<file path="config.mk">
export PLATFORM = asap7
export DESIGN_NAME = sdram_init_ctrl_flat
export DESIGN_NICKNAME = d
export VERILOG_FILES = /design/src/rtl/sdram_pkg.sv /design/src/rtl/sdram_init_ctrl_if.sv /design/src/rtl/sdram_init_ctrl.sv /design/src/flat_wrapper.sv
export SDC_FILE = /design/constraint.sdc
export NUM_CORES = 1
export LEC_CHECK = 0
export BUFFER_PORTS_ARGS = -buffer_cell BUFx3_ASAP7_75t_R
export CAP_MARGIN = 20
export CORE_ASPECT_RATIO = 0.7
export CORE_UTILIZATION = 25
export CORNER = TC
export CTS_CLUSTER_DIAMETER = 10
export DETAILED_ROUTE_END_ITERATION = 16
export GPL_ROUTABILITY_DRIVEN = 0
export PLACE_DENSITY = 0.4
export SLEW_MARGIN = 15
export SYNTH_ARGS = -nofsm -noshare
export SYNTH_HDL_FRONTEND = slang
export SYNTH_SLANG_ARGS = --single-unit
</file>
<file path="constraint.sdc">
# times in ps, capacitances in fF
create_clock -name clk -period 470 [get_ports clk]
set_clock_uncertainty 5 [all_clocks]
set_input_delay 94 -clock clk [delete_from_list [all_inputs] [get_ports clk]]
set_output_delay 94 -clock clk [all_outputs]
set_load 2 [all_outputs]
</file>
<file path="src/rtl/sdram_pkg.sv">
// sdram_pkg: shared SDRAM state codes, command encodings and default timings
package sdram_pkg;
    localparam logic [2:0] S_POWERUP_WAIT = 3'd0;
    localparam logic [2:0] S_PRECHARGE    = 3'd1;
    localparam logic [2:0] S_WAIT_TRP     = 3'd2;
    localparam logic [2:0] S_REFRESH      = 3'd3;
    localparam logic [2:0] S_WAIT_TRFC    = 3'd4;
    localparam logic [2:0] S_LOAD_MODE    = 3'd5;
    localparam logic [2:0] S_WAIT_TMRD    = 3'd6;
    localparam logic [2:0] S_DONE         = 3'd7;
    // {cs_n, ras_n, cas_n, we_n}
    localparam logic [3:0] CMD_NOP       = 4'b1111;
    localparam logic [3:0] CMD_ACTIVE    = 4'b0011;
    localparam logic [3:0] CMD_WRITE     = 4'b0100;
    localparam logic [3:0] CMD_PRECHARGE = 4'b0010;
    localparam logic [3:0] CMD_REFRESH   = 4'b0001;
    localparam logic [3:0] CMD_LOAD_MODE = 4'b0000;
    localparam int          DEF_CLK_FREQ_MHZ = 133;
    localparam int          DEF_T_POWERUP_US = 200;
    localparam int          DEF_T_RP         = 3;
    localparam int          DEF_T_RFC        = 9;
    localparam int          DEF_T_MRD        = 2;
    localparam int          DEF_N_REFRESH    = 8;
    localparam logic [11:0] DEF_MODE_REG     = 12'h030;
endpackage

</file>
<file path="src/rtl/sdram_init_ctrl_if.sv">
// sdram_init_ctrl_if: SDRAM command pins plus init_done, controller drives as master
interface sdram_init_ctrl_if;
    logic        cs_n;
    logic        ras_n;
    logic        cas_n;
    logic        we_n;
    logic [11:0] addr;
    logic [1:0]  ba;
    logic        cke;
    logic        init_done;
    modport master (output cs_n, ras_n, cas_n, we_n, addr, ba, cke, init_done);
    modport slave  (input  cs_n, ras_n, cas_n, we_n, addr, ba, cke, init_done);
endinterface

</file>
<file path="src/rtl/sdram_init_ctrl.sv">
// sdram_init_ctrl: SDRAM power-up/precharge/refresh/mode-load sequencer; SDRAM_INIT_SIM_FAST_EN shortens power-up to 100 cycles
module sdram_init_ctrl
    import sdram_pkg::*;
#(
    parameter int          CLK_FREQ_MHZ = DEF_CLK_FREQ_MHZ,
    parameter int          T_POWERUP_US = DEF_T_POWERUP_US,
    parameter int          T_RP         = DEF_T_RP,
    parameter int          T_RFC        = DEF_T_RFC,
    parameter int          T_MRD        = DEF_T_MRD,
    parameter int          N_REFRESH    = DEF_N_REFRESH,
    parameter logic [11:0] MODE_REG     = DEF_MODE_REG
) (
    input  logic               clk,
    input  logic               rst,
    sdram_init_ctrl_if.master  o_bus
);
`ifdef SDRAM_INIT_SIM_FAST_EN
    localparam int P = 100;
`else
    localparam int P = CLK_FREQ_MHZ * T_POWERUP_US;
`endif
    localparam int CW = $clog2(P + 1);
    localparam int RW = $clog2(N_REFRESH + 1);
    // Wait states run with the counter at 0..T-2; T=1 skips the wait state entirely.
    localparam logic [CW-1:0] P_END   = CW'(P);
    localparam logic [CW-1:0] RP_END  = CW'(T_RP  > 1 ? T_RP  - 2 : 0);
    localparam logic [CW-1:0] RFC_END = CW'(T_RFC > 1 ? T_RFC - 2 : 0);
    localparam logic [CW-1:0] MRD_END = CW'(T_MRD > 1 ? T_MRD - 2 : 0);

    logic [2:0]    r_state;
    logic [2:0]    w_next;
    logic [CW-1:0] r_cnt;
    logic [RW-1:0] r_ref;
    logic          r_cke;
    logic [3:0]    w_cmd;

    // Next-state selection; r_ref counts refreshes already issued before this cycle
    always_comb begin
        w_next = r_state;
        case (r_state)
            S_POWERUP_WAIT: w_next = (r_cnt == P_END) ? S_PRECHARGE : S_POWERUP_WAIT;
            S_PRECHARGE:    w_next = (T_RP > 1) ? S_WAIT_TRP : S_REFRESH;
            S_WAIT_TRP:     w_next = (r_cnt == RP_END) ? S_REFRESH : S_WAIT_TRP;
            S_REFRESH:      w_next = (T_RFC > 1) ? S_WAIT_TRFC :
                                     (r_ref == RW'(N_REFRESH - 1)) ? S_LOAD_MODE : S_REFRESH;
            S_WAIT_TRFC:    w_next = (r_cnt != RFC_END) ? S_WAIT_TRFC :
                                     (r_ref == RW'(N_REFRESH)) ? S_LOAD_MODE : S_REFRESH;
            S_LOAD_MODE:    w_next = (T_MRD > 1) ? S_WAIT_TMRD : S_DONE;
            S_WAIT_TMRD:    w_next = (r_cnt == MRD_END) ? S_DONE : S_WAIT_TMRD;
            default:        w_next = S_DONE;
        endcase
    end

    // State, shared wait counter (restarts on every state change, parks in DONE) and refresh tally
    always_ff @(posedge clk or posedge rst) begin
        if (rst) begin
            r_state <= S_POWERUP_WAIT;
            r_cnt   <= '0;
            r_ref   <= '0;
            r_cke   <= 1'b0;
        end else begin
            r_state <= w_next;
            r_cke   <= 1'b1;
            if (w_next != r_state)
                r_cnt <= '0;
            else if (r_state != S_DONE)
                r_cnt <= r_cnt + 1'b1;
            if (r_state == S_REFRESH)
                r_ref <= r_ref + 1'b1;
        end
    end

    assign w_cmd = (r_state == S_PRECHARGE) ? CMD_PRECHARGE :
                   (r_state == S_REFRESH)   ? CMD_REFRESH   :
                   (r_state == S_LOAD_MODE) ? CMD_LOAD_MODE : CMD_NOP;
    assign {o_bus.cs_n, o_bus.ras_n, o_bus.cas_n, o_bus.we_n} = w_cmd;
    assign o_bus.addr      = (r_state == S_PRECHARGE) ? 12'h400 :
                             (r_state == S_LOAD_MODE) ? MODE_REG : 12'h000;
    assign o_bus.ba        = 2'b00;
    assign o_bus.cke       = r_cke;
    assign o_bus.init_done = (r_state == S_DONE);
endmodule

</file>
<file path="src/flat_wrapper.sv">
// flat-port wrapper written by rule: the top's interface ports become plain ports
module sdram_init_ctrl_flat import sdram_pkg::*;
#(
    parameter int          CLK_FREQ_MHZ = DEF_CLK_FREQ_MHZ,
    parameter int          T_POWERUP_US = DEF_T_POWERUP_US,
    parameter int          T_RP         = DEF_T_RP,
    parameter int          T_RFC        = DEF_T_RFC,
    parameter int          T_MRD        = DEF_T_MRD,
    parameter int          N_REFRESH    = DEF_N_REFRESH,
    parameter logic [11:0] MODE_REG     = DEF_MODE_REG
)
  (clk, rst, o_bus_cs_n, o_bus_ras_n, o_bus_cas_n, o_bus_we_n, o_bus_addr, o_bus_ba, o_bus_cke, o_bus_init_done);
  sdram_init_ctrl_if o_bus_i ();
  input  logic clk;
  input  logic rst;
  output wire logic [$bits(o_bus_i.cs_n)-1:0] o_bus_cs_n;
  output wire logic [$bits(o_bus_i.ras_n)-1:0] o_bus_ras_n;
  output wire logic [$bits(o_bus_i.cas_n)-1:0] o_bus_cas_n;
  output wire logic [$bits(o_bus_i.we_n)-1:0] o_bus_we_n;
  output wire logic [$bits(o_bus_i.addr)-1:0] o_bus_addr;
  output wire logic [$bits(o_bus_i.ba)-1:0] o_bus_ba;
  output wire logic [$bits(o_bus_i.cke)-1:0] o_bus_cke;
  output wire logic [$bits(o_bus_i.init_done)-1:0] o_bus_init_done;
  assign o_bus_cs_n = o_bus_i.cs_n;
  assign o_bus_ras_n = o_bus_i.ras_n;
  assign o_bus_cas_n = o_bus_i.cas_n;
  assign o_bus_we_n = o_bus_i.we_n;
  assign o_bus_addr = o_bus_i.addr;
  assign o_bus_ba = o_bus_i.ba;
  assign o_bus_cke = o_bus_i.cke;
  assign o_bus_init_done = o_bus_i.init_done;
  sdram_init_ctrl #(.CLK_FREQ_MHZ(CLK_FREQ_MHZ), .T_POWERUP_US(T_POWERUP_US), .T_RP(T_RP), .T_RFC(T_RFC), .T_MRD(T_MRD), .N_REFRESH(N_REFRESH), .MODE_REG(MODE_REG)) u_core (.clk(clk), .rst(rst), .o_bus(o_bus_i));
endmodule
</file>
-- Word-level counts from Yosys, hierarchy flattened
Cells that the tools add are included.
- output and inout bits: 20
- register bits after elaboration: 23
- equal/unequal tests: 13
- reduce and logical (&&, ||, !) cells: 3
- multiplexer cells: 13
- add/subtract/negate cells: 2
- operator list (kind ; number):
    $mux W15 ; 2
    $pmux W3 S7 ; 1
    $add A15 B1 Y15 const B ; 1
    $eq A15 B1 Y1 const B ; 1
    $eq A15 B15 Y1 const B ; 1
    $logic_not A15 Y1 ; 1
    $ne A15 B3 Y1 const B ; 1
    $eq A3 B3 Y1 const B ; 4
    $mux W12 ; 1
    $mux W4 ; 3
    $eq A3 B2 Y1 const B ; 2
    $mux W3 ; 2
    $mux W6 ; 1
    $add A4 B1 Y4 const B ; 1
    $eq A4 B4 Y1 const B ; 1
    $eq A3 B1 Y1 const B ; 1
    $logic_not A3 Y1 ; 1
    $mux W1 ; 3
    $ne A3 B3 Y1 ; 1
    $ne A3 B3 Y1 const B ; 1
    $reduce_bool A2 Y1 ; 1

-- Logic depth before layout (Yosys ltp)
Gate-level depths: netlist of run 1.
- depth after elaboration: 6
- gate-level depth with buffers: 8
- mapped depth without buffers: 6

-- Worst setup path before layout of run 1
OpenSTA, ideal clock, no wires.
- path type: register to register
- start: register u_core.r_cnt[0]
- end: register u_core.r_cnt[14]
- arrival time: 301.2 ps
- path slack: 155.4 ps
- period minus slack after synthesis: 314.6 ps
- library setup time: 8.4 ps
- stages on the path, launching flop included: 8
- cells stage by stage: DFFASRHQNx1 > BUFx6f > OR3x1 > OR5x1 > OR3x1 > OR4x1 > OA211x2 > OA21x2
- longest elaborated chain between the ends: 5
- ends and longest elaborated chain (what ; line ; text):
    start: declaration ; sdram_init_ctrl.sv:32 ; logic [CW-1:0] r_cnt;
    start signal: assignment ; sdram_init_ctrl.sv:67 ; r_cnt <= r_cnt + 1'b1;
    $ne A15 B3 Y1, or another cell as far along ; sdram_init_ctrl.sv:46 ; S_WAIT_TRFC: w_next = (r_cnt != RFC_END) ? S_WAIT_TRFC :
    $mux W3, or another cell as far along ; sdram_init_ctrl.sv:46 ;
    $pmux W3 S7 ; sdram_init_ctrl.sv:40 ; case (r_state)
    $ne A3 B3 Y1 ; sdram_init_ctrl.sv:64 ; if (w_next != r_state)
    $mux W15 or $reduce_bool A2 Y1 (tied branches) ; - ;
Several ways; a longest one is shown, not always the timed one. The select of a mux whose other input is x is not followed.
A chain may end at the register's enable or synchronous reset.

-- Worst setup path in the final report of run 1
- start: register u_core.r_state[0]
- end: output o_bus_init_done
- longest elaborated chain between the ends: 1
- ends and longest elaborated chain (what ; line ; text):
    start: declaration ; sdram_init_ctrl.sv:30 ; logic [2:0] r_state;
    start signal: assignment ; sdram_init_ctrl.sv:62 ; r_state <= w_next;
    $eq A3 B3 Y1 ; sdram_init_ctrl.sv:81 ; assign o_bus.init_done = (r_state == S_DONE);
    end: declaration ; flat_wrapper.sv:23 ; output wire logic [$bits(o_bus_i.init_done)-1:0] o_bus_init_done;
No other way between the ends.

==> results_dict.tcl, run 1 <==
set metrics [dict create \
    postCtsSetupRepairBufs 0 \
    ys_ff_latch 23 \
    syn_inst 168 \
    die_x_um 12.98 \
    cts_hold_buf 0 \
    numCtsBuffers 3 \
    yosys.cell_types.count 28 \
    initial_core_util_pct 25.57 \
    drive_gt1_share_pct 19.60 \
    grt_pass1_vias 1353 \
    drv_cap 0 \
    crit_type "register to output port" \
    fp.dieH_um 9.682 \
    slew_viol_final 0 \
    achievable-frequency_ghz 2.617 \
    setup_viol 0 \
    finish.utilization_pct 29.35 \
    fin_tns_setup_ps 0 \
    drtIter0Drc 67 \
    nets 202 \
    powerDensity_mw_per_mm2 2896 \
    wl_per_cell_um 1.678 \
    worstHoldPathType "register to register" \
    cts_tree "done" \
    yosysMostFrequentCell "INVx1" \
    synth_area_leaders "DFFASRHQNx1 (41%), AO21x1 (9.5%), BUFx2 (5.9%)" \
    status "finished, final reports clean" \
    start_kind "register" \
    io_pins 22 \
    synth-simple-area-share_pct 24.41 \
    synthXorXnorAreaFrac_pct 3.043 \
    grt_usage_pct 4.349 \
    overflow 0 \
    row_count 28 \
    worstSetupEndpointType "output port" \
    worstPathArrival_ps 283 \
    clk_pin_slew_ps 25 \
    hold_path_depth 2 \
    max_slew_margin_pct 35.93 \
    drt_wl_total_um 428 \
    clock_latency_ps 54 \
    grt_max_degree 24 \
    yosysWarnings 1 \
    rr_worst_depth 7 \
    finalCritPeriodShare_pct 81.29 \
    dp_hpwl_um 320.2 \
    avgSynthCellArea_um2 0.1255 \
    synth_top_area_cell "DFFASRHQNx1" \
    leakagePower_nw 19.46 \
    root_buffer "BUFx4" \
    period_needed_ps 382.1 \
    regArea_um2 8.719 \
    hold_viol_final 0 \
    fp.coreArea_um2 82.46 \
    ys_seq_area_share_pct 41.36 \
    ant_nets 0 \
    synth_compound_area_share_pct 18.60 \
    rsz0062_at_grt "false" \
    num-fill-cells 426 \
    grt_pass1_wl_um 678 \
    cp_max_fo 11 \
    drc 0 \
    async_flop_share_pct 100.0 \
    die-area_um2 125.6 \
    netlist_area_um2 21.08 \
    synthAdderAreaFrac_pct 0 \
    synth_comb_area_leader "simple AND/OR/NAND/NOR gates" \
    vias_per_cell 5.898 \
    synth_top_area_share_pct 41.36 \
    synthTopCellsByCount "INVx1 (27), AO21x1 (23), DFFASRHQNx1 (23)" \
    h-tree-depth 1 \
    ir_drop_v 0.001181 \
    dr.pass1.iters 3 \
    diodes 0 \
    ctsResizeCount 0 \
    num_vias 1504 \
    io_buffers 10 \
    synth_ff_type "DFFASRHQNx1" \
    clock_sinks 23 \
    required_ps 371 \
    worst_pin_slew_ps 205.0 \
    clockBufferDepth 2 \
    area_growth_pct 14.80 \
    multi_input_area_um2 9.710 \
]
-- path summary, 6_finish.rpt --
kind / start / slack (ps) / endpoint
worst min-delay path: u_core.r_ref[3] / 72 / u_core.r_ref[3]
worst max-delay path: u_core.r_state[0] / 88 / o_bus_init_done
max in group asynchronous: rst / 345 / u_core.r_cnt[4]
worst min register to register: u_core.r_ref[3] / 72 / u_core.r_ref[3]
min in group asynchronous: rst / 80 / u_core.o_bus.cke
worst max register to register: u_core.r_cnt[0] / 100 / u_core.r_cnt[11]
-- cells in the final DEF (no fill, tap or decap), types with 3 or more instances in the layout --
cell          n
BUFx4         3
OA21x2        6
AND5x1        3
INVx1        27
OR3x1        10
TIEHIx1      24
BUFx3        12
AND3x1       11
AO21x1       23
OR2x2         6
NAND2x1       4
DFFASRHQNx1  23
AND4x1        9
AND2x2        4
AO32x1        3
NOR2x1        5
TIELOx1      11
XOR2x2        3
-- report_power, final --
| group | total, mW | internal, mW | switching (mW) |
|---|---|---|---|
| clock | 0.0315 | 0.0137 | 0.0178 |
| sequential | 0.0343 | 0.0343 | 0.0000332 |
| combinational | 0.00426 | 0.000354 | 0.00389 |
| total | 0.0701 | 0.0484 | 0.0217 |
-- worst max-delay path: stages, from the launching register on --
cell and delay (ps):
DFFASRHQNx1 94, OR3x1 56, INVx1 46, BUFx3 32
-- layout make-up --
type                    instances  share of cell area [%]
flip-flops and latches         23                   36.02
tie cells                      35                   6.325
repair buffers                 12                   4.337
multi-input cells              98                   40.12
well taps                      56                   6.747
clock buffers                   4                   1.566
inverters                      27                   4.880
-- routing by layer --
layer / track usage [%] / wire length [µm]
M3: 6.771 / 167
M5: 0.7947 / 11
M6: 0 / 0
M4: 1.887 / 36
M7: 0 / 0
M2: 11.88 / 212
-- flip-flops by register name, indices dropped and copies added (netlist names) --
register and cells:
u_core.o_bus.cke 1, u_core.r_cnt 15, u_core.r_state 3, u_core.r_ref 4
-- through the flow --
| stage | power (mW) | area, µm² | hold slack, ps | setup WS (ps) | std cells |
|---|---|---|---|---|---|
| after floorplan | 0.04051 | 22.53 | 70.49 | 155.4 | 201 |
| after global placement | 0.03969 | 23.82 | 73.70 | 106.5 | 251 |
| after detailed placement | 0.03968 | 23.82 | 73.64 | 102.7 | 251 |
| after CTS | 0.07134 | 24.20 | 72.99 | 80.73 | 255 |
| after global routing | 0.07312 | 24.20 | 75.86 | 68.32 | 255 |
| final | 0.07009 | 24.20 | 72.13 | 87.92 | 255 |
-- cell families after synthesis --
kind of cell / Yosys count
flops: 23
compound gates: 39
simple gates: 55
xor+xnor: 4
other cells: 2
buf+inv: 45
Note: power is estimated with default switching activity, not from simulation.
==> inputs of run 2 (changes only) <==
--- a/config.mk
+++ b/config.mk
@@ -5,6 +5,7 @@
 export SDC_FILE = /design/constraint.sdc
 export NUM_CORES = 1
 export LEC_CHECK = 0
+export ABC_AREA = 1
 export BUFFER_PORTS_ARGS = -buffer_cell BUFx3_ASAP7_75t_R
 export CAP_MARGIN = 20
 export CORE_ASPECT_RATIO = 0.7
@@ -13,7 +14,7 @@
 export CTS_CLUSTER_DIAMETER = 10
 export DETAILED_ROUTE_END_ITERATION = 16
 export GPL_ROUTABILITY_DRIVEN = 0
-export PLACE_DENSITY = 0.4
+export PLACE_DENSITY = 0.41
 export SLEW_MARGIN = 15
 export SYNTH_ARGS = -nofsm -noshare
 export SYNTH_HDL_FRONTEND = slang
==> constraint.sdc (replaced) <==
# times in ps, capacitances in fF
create_clock -name clk -period 330 [get_ports clk]
set_clock_uncertainty 5 [all_clocks]
set_input_delay 66 -clock clk [delete_from_list [all_inputs] [get_ports clk]]
set_output_delay 66 -clock clk [all_outputs]
set_load 2 [all_outputs]
==> run 2 against run 1 <==
Against the previous run:
- worst hold slack got worse by 48 ps
- critical endpoint is now o_bus_cas_n
- synthesized cell count increased by 6.0%
- global-route usage shrank 0.41 points
- cell area is 18% higher
- largest power group unchanged
- sequential power increased by 43%
- register-to-register slack got worse by 71 ps
- count of clock-buffer cells in the layout did not move
- sequential share of layout area is 5.4 points lower
==> results_dict.tcl, run 2 <==
set metrics [dict create \
    powerDensity_mw_per_mm2 3573 \
    worstPathArrival_ps 240 \
    ys_ff_latch 23 \
    postLayoutCellArea_um2 28.50 \
    io_buffers 10 \
    path_cells "BUFx6f > INVx5 > NAND2x2 > NOR2x1 > NOR2x1 > BUFx3" \
    drive_gt1_share_pct 29.28 \
    yosysMostFrequentCell "DFFASRHQNx1" \
    leakagePower_nw 24.79 \
    synth_top_area_share_pct 35.77 \
    ant_nets 0 \
    cp_common_cell "NOR2x1" \
    cts_hold_buf 0 \
    crit_path_top_delay_cell "DFFASRHQNx1" \
    diodes 0 \
    max_flop_register "u_core.r_cnt" \
    placedCellCount 277 \
    place_ws_ps 25.18 \
    clk_pin_slew_ps 27 \
    ir_drop_v 0.001372 \
    rsz0062_at_grt "false" \
    setup_viol 0 \
    yosysWarnings 1 \
    synth_ff_type "DFFASRHQNx1" \
    synthTopCellsByCount "DFFASRHQNx1 (23), NOR2x1 (21), NAND2x1 (17)" \
    regToRegSetupSlack_ps 29 \
    drv_cap 0 \
    drc 0 \
    num_vias 1516 \
    ys_seq_area_share_pct 35.77 \
    finish.utilization_pct 29.89 \
    die-area_um2 141.6 \
    fp.coreArea_um2 95.35 \
    start_kind "register" \
    h-tree-depth 1 \
    drt_wl_total_um 438 \
    synth_area_leaders "DFFASRHQNx1 (36%), NOR2x1 (7.5%), XOR2x2 (6.6%)" \
    dp_hpwl_um 351.4 \
    dr.pass1.iters 3 \
    clock_sinks 23 \
    slew_viol_final 0 \
    overflow 0 \
    area_growth_pct 16.92 \
    max_slew_margin_pct 66.26 \
    wl_per_cell_um 1.553 \
    timing.rr.end "u_core.r_cnt[0]" \
    netlist_area_um2 24.38 \
    grt_max_degree 14 \
    largest_register_ffs 15 \
    fin_tns_setup_ps 0 \
    syn_inst 178 \
    io_pins 22 \
    grt_pass1_vias 1355 \
    required_ps 259 \
    top_regs "u_core.r_cnt (15), u_core.r_ref (4), u_core.r_state (3)" \
    slowest_delay_ps 64 \
    hold_ws_ps 24.26 \
    row_count 30 \
    cts_tree "done" \
    setup_slack_ps 18.60 \
    grt_pass1_wl_um 697 \
    achievable-frequency_ghz 3.211 \
    mostFrequentLayoutCells "BUFx3 (26), TIEHIx1 (24), DFFASRHQNx1 (23)" \
    initial_core_util_pct 25.57 \
    avgSynthCellArea_um2 0.1370 \
    cp_num_buf_inv 3 \
    clockBufferDepth 2 \
    clock_latency_ps 55 \
    placed_area_um2 27.98 \
    stdcell_count 282 \
    cp_top_family "flip-flops" \
    numCtsBuffers 3 \
    worstHoldPathType "input pin to asynchronous set/reset pin" \
    rr_worst_depth 9 \
    die_x_um 13.80 \
    worstReg2RegStart "u_core.r_cnt[13]" \
    async_flop_share_pct 100.0 \
    fp.dieH_um 10.26 \
    drtIter0Drc 40 \
    worstSetupEndpointType "output port" \
    status "finished, final reports clean" \
    crit_type "register to output port" \
    root_buffer "BUFx4" \
    hold_viol_final 0 \
    power_uw 101.9 \
    final_common_cell "BUFx3" \
    yosys.cell_types.count 29 \
    period_needed_ps 311.4 \
    nets 225 \
    vias_per_cell 5.376 \
    cp_max_fo 6 \
    synth_top_area_cell "DFFASRHQNx1" \
    grt_usage_pct 3.937 \
    worst_pin_slew_ps 108.0 \
    finalCritPeriodShare_pct 94.36 \
]
run 2: final cells by class:
cell class / instances / area [µm²]
Fill cell: 469 / 66.85
Multi-Input combinational cell: 114 / 12.79
Tie cell: 35 / 1.531
Sequential cell: 23 / 8.719
Inverter: 19 / 0.9185
Clock buffer: 4 / 0.3791
Timing Repair Buffer: 27 / 2.420
Tap cell: 60 / 1.750
run 2: kinds of logic (layout without fill, tap and decap cells):
kind of cell / Yosys count / in the layout / synth area share, %
and+or+nand+nor: 75 / 75 / 30.86
buffers and inverters: 39 / 50 / 11.42
AOI/OAI and AO/OA: 25 / 25 / 12.38
DFF: 23 / 23 / 35.77
xor gates and xnor gates: 14 / 14 / 9.211
other: 2 / 35 / 0.3589
run 2: metal layers:
| metal | share of wire [%] | vias up | track usage, % | wire [µm] |
|---|---|---|---|---|
| M1 | - | 601 | - | - |
| M2 | 51 | 852 | 10.37 | 222 |
| M3 | 42 | 41 | 6.218 | 182 |
| M4 | 4.3 | 22 | 1.799 | 19 |
| M5 | 3.0 | 0 | 1.104 | 13 |
| M6 | 0 | 0 | 0 | 0 |
| M7 | 0 | - | 0 | 0 |
run 2: power by group:
group / switching, mW / internal [mW]
Sequential: 0.0000565 / 0.0488
Combinational: 0.00563 / 0.000737
Clock: 0.0270 / 0.0196
Total: 0.0327 / 0.0691
run 2: worst max-delay path by stage:
stage / end / slack (ps) / cells after the start / from
4_1_cts: o_bus_cas_n / 5 / 5 / u_core.r_state[0]
5_1_grt: o_bus_cas_n / 8 / 6 / u_core.r_state[0]
3_5_place_dp: u_core.r_cnt[1] / 25 / 8 / u_core.r_state[0]
3_3_place_gp: u_core.r_cnt[1] / 26 / 8 / u_core.r_state[0]
6_report: o_bus_cas_n / 19 / 6 / u_core.r_state[0]
2_1_floorplan: u_core.r_cnt[1] / 41 / 10 / u_core.r_cnt[13]
run 2: repair_timing:
action                                  in CTS  in global routing
endpoints found under the setup margin       0                  1
setup buffers                                0                  1
resized for setup                            0                  0
==> inputs of run 3 (changes only) <==
--- a/config.mk
+++ b/config.mk
@@ -8,7 +8,7 @@
 export ABC_AREA = 1
 export BUFFER_PORTS_ARGS = -buffer_cell BUFx3_ASAP7_75t_R
 export CAP_MARGIN = 20
-export CORE_ASPECT_RATIO = 0.7
+export CORE_ASPECT_RATIO = 1.4
 export CORE_UTILIZATION = 25
 export CORNER = TC
 export CTS_CLUSTER_DIAMETER = 10
==> run 3 against run 2 <==
Against the previous run:
- utilization up 0.80 points
- sequential cell count unchanged
- register-to-register slack improved by 2 ps
- largest cell class unchanged
- total power shrank 1.1%
==> results_dict.tcl, run 3 (synthesis gave the netlist of run 2 again) <==
set metrics [dict create \
    slew_viol_final 0 \
    grt_max_degree 24 \
    rsz0062_at_grt "false" \
    setup_slack_ps 17.88 \
    drtIter0Drc 26 \
    rr_worst_depth 9 \
    nets 222 \
    drv_cap 0 \
    num_vias 1515 \
    fin_tns_setup_ps 0 \
    placedCellCount 298 \
    leakagePower_nw 24.27 \
    root_buffer "BUFx4" \
    place_ws_ps 18.06 \
    die-area_um2 141.6 \
    crit_type "register to output port" \
    top_regs "u_core.r_cnt (15), u_core.r_ref (4), u_core.r_state (3)" \
    drc 0 \
    postLayoutCellArea_um2 28.94 \
    mostFrequentLayoutCells "TIEHIx1 (24), BUFx3 (23), DFFASRHQNx1 (23)" \
    achievable-frequency_ghz 3.204 \
    finalCritPeriodShare_pct 94.58 \
    grt_pass1_wl_um 736 \
    clock_sinks 23 \
    cp_num_buf_inv 3 \
    crit_end "o_bus_cas_n" \
    io_buffers 10 \
    clockBufferDepth 2 \
    required_ps 259 \
    crit_path_top_delay_cell "DFFASRHQNx1" \
    stdcell_count 303 \
    clock_latency_ps 54 \
    overflow 0 \
    period_needed_ps 312.1 \
    fp.dieH_um 13.68 \
    max_flop_register "u_core.r_cnt" \
    cp_common_cell "NOR2x1" \
    clk_pin_slew_ps 25 \
    cp_top_family "simple AND/OR/NAND/NOR gates" \
    cts_tree "done" \
    vias_per_cell 5.000 \
    row_count 42 \
    regToRegSetupSlack_ps 31 \
    diodes 0 \
    clockPowerShare_pct 45.5 \
    ir_drop_v 0.001314 \
    area_growth_pct 18.72 \
    cts_hold_buf 0 \
    critical_path_cell_count 6 \
    timing.rr.end "u_core.r_cnt[6]" \
    finish.utilization_pct 30.69 \
    h-tree-depth 1 \
    crit_start "u_core.r_state[0]" \
    die_x_um 10.35 \
    p_seq_share_pct 48.5 \
    fp.coreArea_um2 94.30 \
    netSwitchingFraction_pct 31.59 \
    drive_gt1_share_pct 28.31 \
    dr.pass1.iters 2 \
    cp_max_fo 6 \
    drt_wl_total_um 454 \
    comb_power_share_pct 6.0 \
    p_switching_uw 31.83 \
    postCtsSetupRepairBufs 0 \
    dp_hpwl_um 355.9 \
    slowest_delay_ps 63 \
    powerDensity_mw_per_mm2 3481 \
    hold_viol_final 0 \
    io_pins 22 \
    worstReg2RegStart "u_core.r_state[0]" \
    grt_usage_pct 4.115 \
    status "finished, final reports clean" \
    final_common_cell "TIEHIx1" \
    start_kind "register" \
    worstPathArrival_ps 241 \
    wl_per_cell_um 1.498 \
    path_cells "BUFx6f > INVx5 > NAND2x2 > NOR2x1 > NOR2x1 > BUFx3" \
    numCtsBuffers 3 \
    worstHoldPathType "input pin to asynchronous set/reset pin" \
    worstSetupEndpointType "output port" \
    initial_core_util_pct 25.85 \
    max_slew_margin_pct 37.33 \
    placed_area_um2 28.42 \
    worst_pin_slew_ps 200.5 \
    ant_nets 0 \
    largest_register_ffs 15 \
    p_int_uw 68.90 \
    ctsResizeCount 0 \
    grt_pass1_vias 1539 \
    setup_viol 0 \
]
==> run 3: cell type report <==
type                       count  area [µm²]
inverter                      19      0.9185
clock buffer                   4      0.3791
sequential                    23       8.719
fill                         486       65.36
tie                           35       1.531
tap                           84       2.449
timing repair buffer          24       2.158
multi-input combinational    114       12.79
==> run 3: metrics by stage <==
stage	power, mW	hold WS (ps)
floorplan	0.05768	63.40
global placement	0.05651	65.74
detailed placement	0.05650	66.99
CTS	0.1030	53.80
global route	0.1056	57.17
finish	0.1008	49.90
==> run 3: power groups by stage <==
stage	combinational (mW)	clock [mW]	sequential (mW)
global route	0.00669	0.0500	0.0488
finish	0.00604	0.0458	0.0489
CTS	0.00600	0.0481	0.0489
global placement	0.00600	0	0.0505
detailed placement	0.00600	0	0.0505
floorplan	0.00720	0	0.0505
==> run 3: how the worst min path moves through the flow <==
stage	from	endpoint
3_3_place_gp	u_core.r_cnt[1]	u_core.r_cnt[1]
6_report	rst	u_core.r_ref[1]
3_5_place_dp	u_core.r_cnt[1]	u_core.r_cnt[1]
5_1_grt	rst	u_core.r_ref[1]
2_1_floorplan	u_core.r_cnt[1]	u_core.r_cnt[1]
4_1_cts	rst	u_core.r_ref[1]
==> run 3: layer usage <==
metal | part of all wire [%] | up-vias | routed length (µm) | track usage [%]
M7 | 0 | - | 0 | 0
M3 | 56 | 35 | 252 | 9.203
M6 | 0 | 0 | 0 | 0
M5 | 4.0 | 0 | 18 | 2.088
M4 | 2.6 | 17 | 12 | 0.7876
M2 | 37 | 868 | 170 | 7.795
M1 | - | 595 | - | -
